<file path="src/rtl/console_pkg.sv">
// Shared widths, scan FSM encoding and the sprite table entry used by the line scanner.
package console_pkg;

  localparam int COORD_X_W   = 11;
  localparam int COORD_Y_W   = 10;
  localparam int NUM_SPRITES = 4;
  localparam int SEL_W       = 2;

  typedef enum logic [1:0] {
    IDLE   = 2'd0,
    SETTLE = 2'd1,
    SAMPLE = 2'd2,
    COMMIT = 2'd3
  } scan_state_t;

  typedef struct packed {
    logic [COORD_X_W-1:0] x;
    logic [5:0]           off_y;
    logic                 valid;
  } sprite_entry_t;

endpackage

</file>
<file path="src/rtl/sprite_span_check.sv">
// Horizontal coverage test of one committed sprite against the current pixel column.
module sprite_span_check
  import console_pkg::*;
#(
  parameter int SPRITE_W = 20
) (
  input  logic [COORD_X_W-1:0] pixel_x,
  input  logic [COORD_X_W-1:0] x_i,
  input  logic                 valid_i,
  output logic                 in_span,
  output logic [5:0]           offset
);

  logic [COORD_X_W:0] x_end;

  // One extra bit keeps sprites near the right edge from wrapping to column 0.
  assign x_end   = {1'b0, x_i} + (COORD_X_W+1)'(SPRITE_W);
  assign in_span = valid_i && (pixel_x >= x_i) && ({1'b0, pixel_x} < x_end);
  assign offset  = pixel_x[5:0] - x_i[5:0];

endmodule

</file>
<file path="src/rtl/sprite_line_scanner.sv">
// Per-line sprite scan: walks the coordinate mux selector, builds a line table, and reports pixel hits.
module sprite_line_scanner
  import console_pkg::*;
#(
  parameter int SPRITE_W = 20,
  parameter int SPRITE_H = 20
) (
  input  logic                 clk,
  input  logic                 reset,
  input  logic                 new_line,
  input  logic [COORD_Y_W-1:0] line_y,
  input  logic [COORD_X_W-1:0] pixel_x,
  input  logic                 pixel_valid,
  input  logic [COORD_X_W-1:0] mux_x,
  input  logic [COORD_Y_W-1:0] mux_y,
  output logic [SEL_W-1:0]     selector,
  output logic                 scan_busy,
  output logic                 scan_done,
  output logic [NUM_SPRITES-1:0] active_mask,
  output logic                 hit,
  output logic [SEL_W-1:0]     hit_id,
  output logic [5:0]           hit_off_x,
  output logic [5:0]           hit_off_y
);

  scan_state_t     state_q, state_d;
  logic [SEL_W-1:0] idx_q, idx_d;

  sprite_entry_t shadow    [NUM_SPRITES];
  sprite_entry_t committed [NUM_SPRITES];

  logic [COORD_Y_W:0] y_end;
  logic               sample_valid;
  logic [5:0]         sample_off_y;

  always_ff @(posedge clk) begin
    if (reset) begin
      state_q <= IDLE;
      idx_q   <= '0;
    end else begin
      state_q <= state_d;
      idx_q   <= idx_d;
    end
  end

  always_comb begin
    state_d = state_q;
    idx_d   = idx_q;
    case (state_q)
      IDLE: begin
        if (new_line) begin
          idx_d   = '0;
          state_d = SETTLE;
        end
      end
      SETTLE: state_d = SAMPLE;
      SAMPLE: begin
        if (idx_q == SEL_W'(NUM_SPRITES-1)) begin
          state_d = COMMIT;
        end else begin
          idx_d   = idx_q + SEL_W'(1);
          state_d = SETTLE;
        end
      end
      COMMIT: begin
        idx_d   = '0;
        state_d = IDLE;
      end
      default: begin
        idx_d   = '0;
        state_d = IDLE;
      end
    endcase
  end

  assign selector  = idx_q;
  assign scan_busy = (state_q != IDLE);
  assign scan_done = (state_q == COMMIT);

  assign y_end        = {1'b0, mux_y} + (COORD_Y_W+1)'(SPRITE_H);
  assign sample_valid = (line_y >= mux_y) && ({1'b0, line_y} < y_end);
  assign sample_off_y = line_y[5:0] - mux_y[5:0];

  always_ff @(posedge clk) begin
    if (reset) begin
      for (int unsigned i = 0; i < NUM_SPRITES; i++) begin
        shadow[i]    <= '0;
        committed[i] <= '0;
      end
    end else begin
      if (state_q == SAMPLE) begin
        shadow[idx_q] <= '{x: mux_x, off_y: sample_off_y, valid: sample_valid};
      end
      if (state_q == COMMIT) begin
        for (int unsigned i = 0; i < NUM_SPRITES; i++) begin
          committed[i] <= shadow[i];
        end
      end
    end
  end

  logic [NUM_SPRITES-1:0] in_span;
  logic [5:0]             span_off [NUM_SPRITES];

  for (genvar g = 0; g < NUM_SPRITES; g++) begin : g_span
    assign active_mask[g] = committed[g].valid;

    sprite_span_check #(
      .SPRITE_W (SPRITE_W)
    ) u_span (
      .pixel_x (pixel_x),
      .x_i     (committed[g].x),
      .valid_i (committed[g].valid),
      .in_span (in_span[g]),
      .offset  (span_off[g])
    );
  end

  logic             hit_d;
  logic [SEL_W-1:0] hit_id_d;
  logic [5:0]       hit_off_x_d;
  logic [5:0]       hit_off_y_d;

  // Ascending scan that latches only the first match gives lowest-index priority.
  always_comb begin
    hit_d       = 1'b0;
    hit_id_d    = '0;
    hit_off_x_d = '0;
    hit_off_y_d = '0;
    for (int unsigned i = 0; i < NUM_SPRITES; i++) begin
      if (!hit_d && pixel_valid && in_span[i]) begin
        hit_d       = 1'b1;
        hit_id_d    = SEL_W'(i);
        hit_off_x_d = span_off[i];
        hit_off_y_d = committed[i].off_y;
      end
    end
  end

  always_ff @(posedge clk) begin
    if (reset) begin
      hit       <= 1'b0;
      hit_id    <= '0;
      hit_off_x <= '0;
      hit_off_y <= '0;
    end else begin
      hit       <= hit_d;
      hit_id    <= hit_id_d;
      hit_off_x <= hit_off_x_d;
      hit_off_y <= hit_off_y_d;
    end
  end

endmodule

</file>
<file path="config.mk">
export PLATFORM = asap7
export DESIGN_NAME = sprite_line_scanner
export DESIGN_NICKNAME = d
export VERILOG_FILES = /design/src/rtl/console_pkg.sv /design/src/rtl/sprite_span_check.sv /design/src/rtl/sprite_line_scanner.sv
export SDC_FILE = /design/constraint.sdc
export NUM_CORES = 1
export LEC_CHECK = 0
export ABC_CLOCK_PERIOD_IN_PS = 531
export BUFFER_PORTS_ARGS = -buffer_cell BUFx2_ASAP7_75t_R
export CAP_MARGIN = 20
export CORE_ASPECT_RATIO = 0.9
export CORE_MARGIN = 0.5
export CORE_UTILIZATION = 30
export CORNER = BC
export CTS_BUF_LIST = BUFx2_ASAP7_75t_R BUFx4_ASAP7_75t_R BUFx8_ASAP7_75t_R
export CTS_CLUSTER_DIAMETER = 25
export DETAILED_ROUTE_END_ITERATION = 8
export GPL_TIMING_DRIVEN = 0
export SKIP_CTS_REPAIR_TIMING = 1
export SLEW_MARGIN = 15
export SYNTH_ARGS = -nofsm -noshare
export SYNTH_HDL_FRONTEND = slang
export SYNTH_SLANG_ARGS = --single-unit
</file>
<file path="constraint.sdc">
# times in ps, capacitances in fF
create_clock -name clk -period 531 [get_ports clk]
set_input_delay 53.1 -clock clk [delete_from_list [all_inputs] [get_ports clk]]
set_output_delay 53.1 -clock clk [all_outputs]
set_load 2 [all_outputs]
</file>
; Word-level counts from Yosys, hierarchy flattened
; Memories as Yosys holds them, arrays and structs flattened.
; Index checks and enable logic that the tools add are counted.
[classes]
n_reduce_logical = 24
add_sub_neg = 11
n_mux = 36
magnitude_cmp = 10
n_bitwise = 4
n_eq_ne = 6
[ops]
columns = cell, n
row1 = two-way mux 18 bit, 5
row2 = adder 11 x 5 -> 12 bit (second input constant), 4
row3 = less-than comparator 11 x 12 -> 1 bit, 4
row4 = two-way mux 6 bit, 8
row5 = greater-or-equal comparator 11 bit, 4
row6 = subtractor 6 bit, 5
row7 = OR reduction 18 bit, 1
row8 = logical AND 1 bit, 16
row9 = two-way mux 1 bit, 14
row10 = two-way mux 2 bit, 7
row11 = adder 10 x 5 -> 11 bit (second input constant), 1
row12 = less-than comparator 10 x 11 -> 1 bit, 1
row13 = greater-or-equal comparator 10 bit, 1
row14 = one-hot mux 2 bit (4 select lines), 1
row15 = equality test 2 bit (second input constant), 3
row16 = one-hot mux 2 bit (3 select lines), 1
row17 = inequality test 2 bit (second input constant), 2
row18 = OR 1 bit, 4
row19 = logical NOT 1 bit, 3
row20 = AND reduction 3 bit, 1
row21 = nonzero test 3 bit, 1
row22 = adder 2 x 1 -> 2 bit (second input constant), 1
row23 = equality test 2 x 1 -> 1 bit (second input constant), 1
row24 = logical NOT 2 bit, 1
row25 = nonzero test 2 bit, 1
[totals]
mem_bits_rw = 144
in_bits = 46
register_bits = 19
memories = 2
[mem_list]
columns = memory, words, width, read_ports, rd_clocked_by_memory_dff, write_ports, line_no
row1 = committed, 4, 18, 4, 0, 4, sprite_line_scanner.sv:30  ; sprite_entry_t committed [NUM_SPRITES];
row2 = shadow, 4, 18, 4, 0, 4, sprite_line_scanner.sv:29  ; sprite_entry_t shadow [NUM_SPRITES];

; Logic depth before layout (Yosys ltp)
; Gate-level depths: netlist of the first run.
; An unclocked memory read counts as a cell.
[depth]
depth_word = 18
depth_mapped = 19
depth_no_buf = 16

; By module
; Synthesis of the first run repeated with hierarchy kept, for this count alone.
[unflattened]
hier_cells = 1180
area_unflattened_um2 = 147.754
[modules_own_cells]
columns = module, cells_each, area_per_inst_um2, instances, seq_area_each_um2
row1 = sprite_line_scanner, 760, 101.681, 1, 47.531
row2 = sprite_span_check, 105, 11.518, 4, 0.000

; Worst setup path before layout of the first run
; No wires, ideal clock.
[synth_path]
kind = input -> register
from = input pixel_x[0]
to = register hit_off_x[1]
setup_ps = 13.9
arrival_time_ps = 397.4
n_path_buf = 3
slack_ps = 119.7
cell_stages = 19
cell_sequence = BUFx2 NOR2x1 FAx1 FAx1 INVx1 FAx1 FAx1 MAJx2 MAJx2 MAJx2 MAJx2 AO21x1 AND3x1 AND4x1 BUFx6f BUFx6f AOI221x1 AO21x1 AOI21x1
[synth_via]
elab_chain_len = 17
elab_cells_between_ends = 37
classes_between = add/sub (4) / order compare (8) / mux (7) / reduce/logical (18)
[synth_lines]
columns = item, line_no
row1 = from (decl), sprite_line_scanner.sv:12  ; input logic [COORD_X_W-1:0] pixel_x,
row2 = greater-or-equal comparator 11 bit, sprite_span_check.sv:18  ; assign in_span = valid_i && (pixel_x >= x_i) && ({1'b0, pixel_x} < x_end);
row3 = logical AND 1 bit (2 in a row), sprite_span_check.sv:18
row4 = logical AND 1 bit, sprite_line_scanner.sv:131  ; if (!hit_d && pixel_valid && in_span[i]) begin
row5 = two-way mux 1 bit, sprite_line_scanner.sv:131
row6 = logical NOT 1 bit, sprite_line_scanner.sv:131
row7 = logical AND 1 bit (2 in a row), sprite_line_scanner.sv:131
row8 = two-way mux 1 bit, sprite_line_scanner.sv:131
row9 = logical NOT 1 bit, sprite_line_scanner.sv:131
row10 = logical AND 1 bit (2 in a row), sprite_line_scanner.sv:131
row11 = two-way mux 1 bit, sprite_line_scanner.sv:131
row12 = logical NOT 1 bit, sprite_line_scanner.sv:131
row13 = logical AND 1 bit (2 in a row), sprite_line_scanner.sv:131
row14 = two-way mux 6 bit (*), sprite_line_scanner.sv:131
row15 = to (signal assigned), sprite_line_scanner.sv:149  ; hit_off_x <= hit_off_x_d;
row16 = to (decl), sprite_line_scanner.sv:22  ; output logic [5:0] hit_off_x,
; Mark *: on every way between the ends. The rest lies on a longest branch, timed or not.
; A chain may end at the register's enable or synchronous reset.

==> results.txt, run 1 <==
Final Power: 0.000976 W
Port Buffer Count: 63
post-DR vias/cell: 7.46
Routed Antenna Nets: 0
Starting Density: 0.304
Fin. Hold Viols: 0
core area: 435 µm²
setup tns final: 0 ps
crit path max fanout: 10
part of the power in registers: 0.493
nets@finish: 1189
vias in the first global route: 8318
Reg clk slew, reported paths: 15 ps
Netlist Area Pre-Place: 132 µm²
initial drt markers: 234
pwr/cell area: 6690 nW/µm²
Yosys cell types: 45
GP Congestion: 0.555
CTS tree: done
Die Area: 484 µm²
Total Routed Length: 3170 µm
most common cell after layout, fill and taps aside: DFFHQNx1
clock share of power: 0.372
fin util: 0.335
first-pass GRT wire length: 4710 µm
Worst setup SP type: register
CTS Buf Count: 17
Worst Slack Setup Final: 113 ps
status: complete, no violations
Switching Fraction: 0.280
Slew headroom: 0.748
register bit total from synthesis: 162
ANT cells: 0
total net switching power: 0.000273 W
clock sinks: 162
via count: 9591
Least-Margin Pin Slew: 80.5 ps
CP Class: reg -> reg
part of the Yosys area used for sequential elements: 0.357
hold crit path type: in -> reg
Async SR Flop Fraction: 0
GRT Residual Overflow: 0
YS warnings: 1
Mapped Cells: 1045
Pint: 0.000703 W
CP endpoint kind: register
1st-pass router iterations: 4
final setup fails: 0
DRC errors left: 0
Die W: 23.1 µm
FMAX: 2390 MHz
Req. time, crit path: 567 ps
clock root buffer: BUFx8
combinational group share of total power: 0.135
Net Count, Synth: 1107
share of layout cells above drive strength 1: 0.381
static leakage: 99.0 nW
max-slew violation count: 0
crit path time final: 418 ps
WP data arrival: 454 ps
row count: 73
worst vdd ir: 1.98 mV
io pins: 69
worst skew pair latency: 50 ps
die height: 20.9 µm
largest net degree at the start of global routing: 17
DR WL/cell: 2.46 µm
max capacitance violation total: 0
most frequent cells in the layout: 162 x DFFHQNx1, 153 x INVx1, 132 x BUFx2
synthesized area per cell: 0.127 µm²
fin crit share: 0.788
H-tree depth: 4
Main synth FF type: DFFHQNx1
DP Worst Slack: 82.4 ps
RSZ-0062 raised after global routing: false
Total GRT Usage: 0.0790
P&R area growth vs syn: 10.3%
skew final: 5.08 ps
Max Root-Sink Buffers: 2
Final HPWL DP: 2540 µm
final cells by class:
type | instances | area, µm²
Buffer | 77 | 6.17
Tap cell | 146 | 4.26
Clock inverter | 12 | 1.68
Inverter | 153 | 6.69
Fill cell | 2060 | 289
Sequential cell | 162 | 47.2
Timing Repair Buffer | 63 | 4.59
Tie cell | 1 | 0.0437
Multi-Input combinational cell | 652 | 72.1
Clock buffer | 19 | 3.12
power by group through the flow:
stage | Clock (W) | Combinational (W) | Sequential, W
floorplan | 0 | 0.000105 | 0.000496
global placement | 0 | 0.000131 | 0.000497
detailed placement | 0 | 0.000132 | 0.000497
CTS | 0.000365 | 0.000132 | 0.000481
global route | 0.000379 | 0.000138 | 0.000481
finish | 0.000363 | 0.000132 | 0.000481
logic make-up (layout without fill, tap and decap cells):
| kind of cell | Yosys count | after routing | synth area share |
|---|---|---|---|
| AND/OR/NAND/NOR | 238 | 238 | 0.161 |
| AO/OA/AOI/OAI | 334 | 334 | 0.290 |
| XOR/XNOR | 25 | 25 | 0.0304 |
| other | 1 | 1 | 0.000331 |
| buffers and inverters | 230 | 324 | 0.0972 |
| adder cells (fa/ha/maj) | 55 | 55 | 0.0634 |
| flip-flops | 162 | 162 | 0.357 |
worst max-delay path, cell delays in order, from the launching register on:
cell and delay (ps):
DFFHQNx1 51, NOR2x1 17, FAx1 32, FAx1 22, INVx1 15, FAx1 20, FAx1 31, MAJx2 23
MAJx2 18, MAJx2 18, MAJx2 18, MAJx2 18, OAI21x1 7, AO21x1 22, OR4x2 42, BUFx6f 22
OR2x2 19, AOI21x1 9
registers in the layout (all words and copies together), names as in the netlist:
register	count
hit	1
hit_id	2
hit_off_x	5
selector	2
state_q	2
committed	72
shadow	72
hit_off_y	6
per-layer routing:
metal / up-vias / wire length, µm / global-route usage
M2: 5395 / 1440 / 0.206
M1: 3730 / - / -
M6: 0 / 0 / 0
M3: 424 / 1470 / 0.151
M7: - / 0 / 0
M4: 42 / 211 / 0.0147
M5: 0 / 40 / 0.0123
synthesized netlist by cell type, types with 22 or more instances:
master / count / share of area
AO32x1: 33 / 0.029
AO21x1: 63 / 0.042
DFFHQNx1: 162 / 0.36
NOR2x1: 22 / 0.015
INVx1: 153 / 0.051
OA211x2: 86 / 0.076
BUFx2: 67 / 0.037
OR3x1: 22 / 0.015
OA21x2: 50 / 0.039
AND2x2: 27 / 0.018
OR2x2: 23 / 0.015
NAND2x1: 98 / 0.065
MAJx2: 39 / 0.039
OAI21x1: 37 / 0.033
AND3x1: 26 / 0.017
path summary, 6_finish.rpt:
check / start / end / slack [ps] / cells past startpoint
setup / recovery: committed[3][7] / hit_off_x[1] / 113 / 17
hold / removal: mux_x[10] / shadow[1][17] / 20 / 2
setup reg to reg: committed[3][7] / hit_off_x[1] / 113 / 17
hold reg to reg: shadow[3][3] / shadow[3][3] / 38 / 1
per-stage QoR:
step / instance area (µm²) / instances / hold slack (ps)
finish: 146 / 1285 / 20.3
global route: 146 / 1285 / 18.3
CTS: 146 / 1285 / 19.0
detailed placement: 141 / 1254 / 38.0
global placement: 141 / 1254 / 37.5
floorplan: 132 / 1045 / 35.3
Power figures use the tool's default switching activity.
==> run 2, diff against run 1 <==
--- a/config.mk
+++ b/config.mk
@@ -5,7 +5,7 @@
 export SDC_FILE = /design/constraint.sdc
 export NUM_CORES = 1
 export LEC_CHECK = 0
-export ABC_CLOCK_PERIOD_IN_PS = 531
+export ABC_CLOCK_PERIOD_IN_PS = 360
 export BUFFER_PORTS_ARGS = -buffer_cell BUFx2_ASAP7_75t_R
 export CAP_MARGIN = 20
 export CORE_ASPECT_RATIO = 0.9
==> constraint.sdc (replaced) <==
# times in ps, capacitances in fF
create_clock -name clk -period 360 [get_ports clk]
set_input_delay 36 -clock clk [delete_from_list [all_inputs] [get_ports clk]]
set_output_delay 36 -clock clk [all_outputs]
set_load 2 [all_outputs]
==> run 2 against run 1 <==
  * The run now ends with negative setup slack unresolved
  * First-iteration DRC count grew 32%
  * Total power grew 52%
  * Clock-buffer cell count shrank 1
  * Critical path type unchanged
  * Critical endpoint is now hit_off_x[3]
  * Largest power group unchanged
==> results.txt, run 2 (synthesized netlist as in run 1, its figures left out) <==
RR Endpoint: hit_off_x[3]
DRC errors left: 0
Crit-path slowest cell: DFFHQNx1
worst skew pair latency: 51 ps
final setup fails: 13
Worst setup SP type: register
Final Power: 0.00148 W
RSZ-0062 raised after global routing: true
max capacitance violation total: 0
most used cell, CP: MAJx2
max-slew violation count: 0
reg-to-reg startpoint: committed[3][7]
vias in the first global route: 8496
most common cell after layout, fill and taps aside: DFFHQNx1
first-pass GRT wire length: 4800 µm
via count: 9786
FMAX: 2520 MHz
CP Class: reg -> reg
H-tree depth: 4
GP Congestion: 0.568
critical path's largest stage delay: 47 ps
hold crit path type: in -> reg
Req. time, crit path: 401 ps
Least-Margin Pin Slew: 75.3 ps
CTS tree: done
core area: 435 µm²
Pint: 0.00105 W
row count: 73
nets@finish: 1209
worst hold slack: 1.32 ps
pwr/cell area: 9910 nW/µm²
Buf+Inv Stages, Crit Path: 2
static leakage: 103 nW
CP endpoint: hit_off_x[3]
io pins: 69
most frequent cells in the layout: 161 x DFFHQNx1, 152 x INVx1, 130 x BUFx2
FF-to-FF setup slack: -37 ps
clock root buffer: BUFx8
Worst Slack Setup Final: -37.2 ps
Largest regs: committed x72, shadow x72, hit_off_y x6
failing checks: negative setup slack
largest net degree at the start of global routing: 18
skew final: 5.06 ps
Starting Density: 0.304
CP startpoint: committed[3][7]
Slew headroom: 0.765
share of layout cells above drive strength 1: 0.397
Final HPWL DP: 2560 µm
total net switching power: 0.000428 W
crit path max fanout: 6
Total Routed Length: 3250 µm
critical path depth: 17
worst vdd ir: 3.27 mV
CP delay by family, top: adder cells
Reg clk slew, reported paths: 16 ps
ANT cells: 0
Max Root-Sink Buffers: 2
Die Area: 484 µm²
fin util: 0.343
status: complete, but fails checks
combinational group share of total power: 0.133
DR WL/cell: 2.49 µm
crit path time final: 397 ps
Fin. Hold Viols: 0
CP cell instances: NOR2x1 -> FAx1 -> FAx1 -> INVx1 -> FAx1 -> FAx1 -> MAJx2 -> MAJx2 -> MAJx2 -> MAJx2 -> MAJx2 -> OAI21x1 -> AO21x2 -> OR4x2 -> BUFx2 -> NOR2x1 -> OA21x2
Design Area, Final: 150 µm²
clock share of power: 0.389
GRT Residual Overflow: 0
initial drt markers: 309
CP endpoint kind: register
Placed Area: 142 µm²
P&R area growth vs syn: 13.0%
Die W: 23.1 µm
Port Buffer Count: 63
1st-pass router iterations: 4
Switching Fraction: 0.289
CTS Buf Count: 17
clock sinks: 162
WP data arrival: 438 ps
post-DR vias/cell: 7.49
FF-to-FF path depth: 17
fin crit share: 1.10
Total GRT Usage: 0.0809
Filler Cells Inserted: 2065
die height: 20.9 µm
Routed Antenna Nets: 0
part of the power in registers: 0.478
-- run 2: cell type report --
| cell class | count | area [µm²] | area share |
|---|---|---|---|
| clock inverter | 14 | 2.78 | 0.0186 |
| tap | 146 | 4.26 | 0.0285 |
| inverter | 153 | 6.71 | 0.0449 |
| multi-input combinational | 652 | 72.3 | 0.484 |
| buffer | 77 | 6.47 | 0.0433 |
| clock buffer | 18 | 3.15 | 0.0211 |
| tie | 1 | 0.0437 | 0.000293 |
| timing repair buffer | 83 | 6.52 | 0.0436 |
| sequential | 162 | 47.3 | 0.316 |
-- run 2: worst min-delay path by stage --
stage,start,endpoint,cells after the start
final,mux_x[10],shadow[1][17],2
after floorplan,shadow[3][2],shadow[3][2],1
after global placement,shadow[3][2],shadow[3][2],1
after detailed placement,shadow[3][2],shadow[3][2],1
after CTS,mux_x[10],shadow[1][17],2
after global routing,mux_x[10],shadow[1][17],2
-- run 2: power by group through the flow --
stage | clock network, W | registers, W | logic, W
6_report | 0.000576 | 0.000709 | 0.000197
3_3_place_gp | 0 | 0.000733 | 0.000195
4_1_cts | 0.000578 | 0.000710 | 0.000197
5_1_grt | 0.000600 | 0.000709 | 0.000206
2_1_floorplan | 0 | 0.000731 | 0.000155
3_5_place_dp | 0 | 0.000733 | 0.000196
-- run 2: routing by layer --
metal	routed length, µm	part of all wire	global-route usage
M2	1490	0.46	0.213
M3	1460	0.45	0.150
M4	251	0.077	0.0205
M5	38	0.012	0.0116
M6	0	0	0
M7	0	0	0
-- run 2: per-stage QoR --
stage | setup slack [ps] | instances | TNS [ps]
2_1_floorplan | -26.2 | 1045 | -194
3_3_place_gp | -56.4 | 1254 | -592
3_5_place_dp | -57.8 | 1254 | -617
4_1_cts | -60.2 | 1286 | -607
5_1_grt | -47.5 | 1306 | -583
6_report | -37.2 | 1306 | -452
==> run 3, diff against run 2 <==
--- a/config.mk
+++ b/config.mk
@@ -8,6 +8,8 @@
 export ABC_CLOCK_PERIOD_IN_PS = 360
 export BUFFER_PORTS_ARGS = -buffer_cell BUFx2_ASAP7_75t_R
 export CAP_MARGIN = 20
+export CELL_PAD_IN_SITES_DETAIL_PLACEMENT = 1
+export CELL_PAD_IN_SITES_GLOBAL_PLACEMENT = 1
 export CORE_ASPECT_RATIO = 0.9
 export CORE_MARGIN = 0.5
 export CORE_UTILIZATION = 30
@@ -16,6 +18,7 @@
 export CTS_CLUSTER_DIAMETER = 25
 export DETAILED_ROUTE_END_ITERATION = 8
 export GPL_TIMING_DRIVEN = 0
+export PLACE_DENSITY_LB_ADDON = 0.1
 export SKIP_CTS_REPAIR_TIMING = 1
 export SLEW_MARGIN = 15
 export SYNTH_ARGS = -nofsm -noshare
==> run 3 against run 2 <==
  * The run still ends with negative setup slack unresolved
  * Critical path depth unchanged
  * Highest routed layer unchanged
  * Clock power fell by 6.8%
  * First-iteration DRC count decreased by 28%
  * Routed wire length grew 14%
  * Via count down 1.2%
  * Sequential share of layout area up 0.13 points
==> results.txt, run 3 (synthesized netlist as in run 1, its figures left out) <==
Switching Fraction: 0.282
Crit-path slowest cell: DFFHQNx2
DR WL/cell: 2.81 µm
io pins: 69
GRT Residual Overflow: 0
Total GRT Usage: 0.0932
1st-pass router iterations: 6
DP Worst Slack: -64.6 ps
CTS Buf Count: 17
skew final: 9.06 ps
first-pass GRT wire length: 5370 µm
status: complete, but fails checks
vias in the first global route: 8804
max capacitance violation total: 0
Placed Area: 142 µm²
RSZ-0062 raised after global routing: true
M3 wire len: 1670 µm
Design Area, Final: 149 µm²
pwr/cell area: 9720 nW/µm²
initial drt markers: 224
share of layout cells above drive strength 1: 0.402
combinational group share of total power: 0.139
Largest regs: committed x72, shadow x72, hit_off_y x6
Port Buffer Count: 63
max-slew violation count: 0
static leakage: 103 nW
Pint: 0.00104 W
Req. time, crit path: 400 ps
setup tns final: -511 ps
Worst setup SP type: register
DRC errors left: 0
fin cells: 1313
Reg clk slew, reported paths: 14 ps
post-DR vias/cell: 7.37
most common cell after layout, fill and taps aside: DFFHQNx1
Routed Antenna Nets: 0
WP data arrival: 443 ps
Fin. Hold Viols: 0
FMAX: 2480 MHz
M4 routed WL: 158 µm
hold crit path type: in -> reg
DP Cell Count: 1254
Worst Slack Setup Final: -42.9 ps
GP Congestion: 0.555
Slew headroom: 0.744
most frequent cells in the layout: 160 x DFFHQNx1, 152 x INVx1, 141 x BUFx2
Total Routed Length: 3690 µm
crit path time final: 403 ps
Starting Density: 0.304
CTS tree: done
CP endpoint kind: register
failing checks: negative setup slack
Filler Cells Inserted: 2443
Least-Margin Pin Slew: 82.0 ps
Final HPWL DP: 2960 µm
WL M2: 1810 µm
P&R area growth vs syn: 12.6%
clock root buffer: BUFx8
clock share of power: 0.371
worst hold slack: 2.18 ps
fin crit share: 1.12
area taken by multi-input logic gates: 72.4 µm²
CP Class: reg -> reg
Die Area: 484 µm²
ANT cells: 0
core area: 435 µm²
via count: 9671
largest net degree at the start of global routing: 17
Storage cell area: 47.3 µm²
final setup fails: 13
nets@finish: 1216
part of the power in registers: 0.490
CP delay by family, top: adder cells
critical path's largest stage delay: 49 ps
Die W: 23.1 µm
most used cell, CP: MAJx2
total net switching power: 0.000408 W
Max Root-Sink Buffers: 2
H-tree depth: 4
crit path max fanout: 7
CP cell instances: NOR2x2 -> FAx1 -> FAx1 -> INVx1 -> FAx1 -> FAx1 -> MAJx2 -> MAJx2 -> MAJx2 -> MAJx2 -> MAJx2 -> OAI21x1 -> AO21x2 -> OR4x2 -> BUFx3 -> NOR2x1 -> OA21x2
die height: 20.9 µm
worst vdd ir: 3.96 mV
row count: 73
Top Metal Used: M5
worst skew pair latency: 54 ps
Buf+Inv Stages, Crit Path: 2
clock sinks: 162
## run 3: layout make-up
type,count,area share
plain buffers,77,0.0435
clock buffers,19,0.0209
clock inverters,13,0.0125
inverters,153,0.0450
multi-input cells,652,0.486
flip-flops and latches,162,0.317
well taps,146,0.0286
tie cells,1,0.000294
repair buffers,90,0.0457
## run 3: worst paths after layout
path / start / to / slack, ps / depth (start not counted)
worst max register to register: committed[3][7] / hit_off_x[3] / -43 / 17
worst max-delay path: committed[3][7] / hit_off_x[3] / -43 / 17
worst min register to register: shadow[3][2] / shadow[3][2] / 37 / 1
worst min-delay path: mux_x[0] / shadow[1][7] / 2 / 2
## run 3: power groups by stage
stage	Sequential, W	Combinational [W]	Clock (W)
after floorplan	0.000731	0.000155	0
after global placement	0.000733	0.000199	0
after detailed placement	0.000733	0.000199	0
after CTS	0.000710	0.000200	0.000544
after global routing	0.000710	0.000212	0.000565
final	0.000710	0.000201	0.000537
## run 3: metal layers
metal / GRT usage / vias to the layer above
M7: 0 / -
M1: - / 3783
M2: 0.244 / 5513
M5: 0.0159 / 0
M4: 0.0199 / 59
M3: 0.174 / 316
M6: 0 / 0
## run 3: worst register-to-register path, delay by kind of cell, from the launching register on
kind	cells	stage delay (ps)
compound gates	3	45
fa+ha+maj	9	192
buf+inv	2	39
flops	1	49
simple gates	3	68
## run 3: metrics by stage
step                      power [W]   util
after detailed placement   0.000933  0.325
final                       0.00145  0.342
after CTS                   0.00145  0.337
after global routing        0.00149  0.342
after floorplan            0.000886      -
after global placement     0.000932  0.325
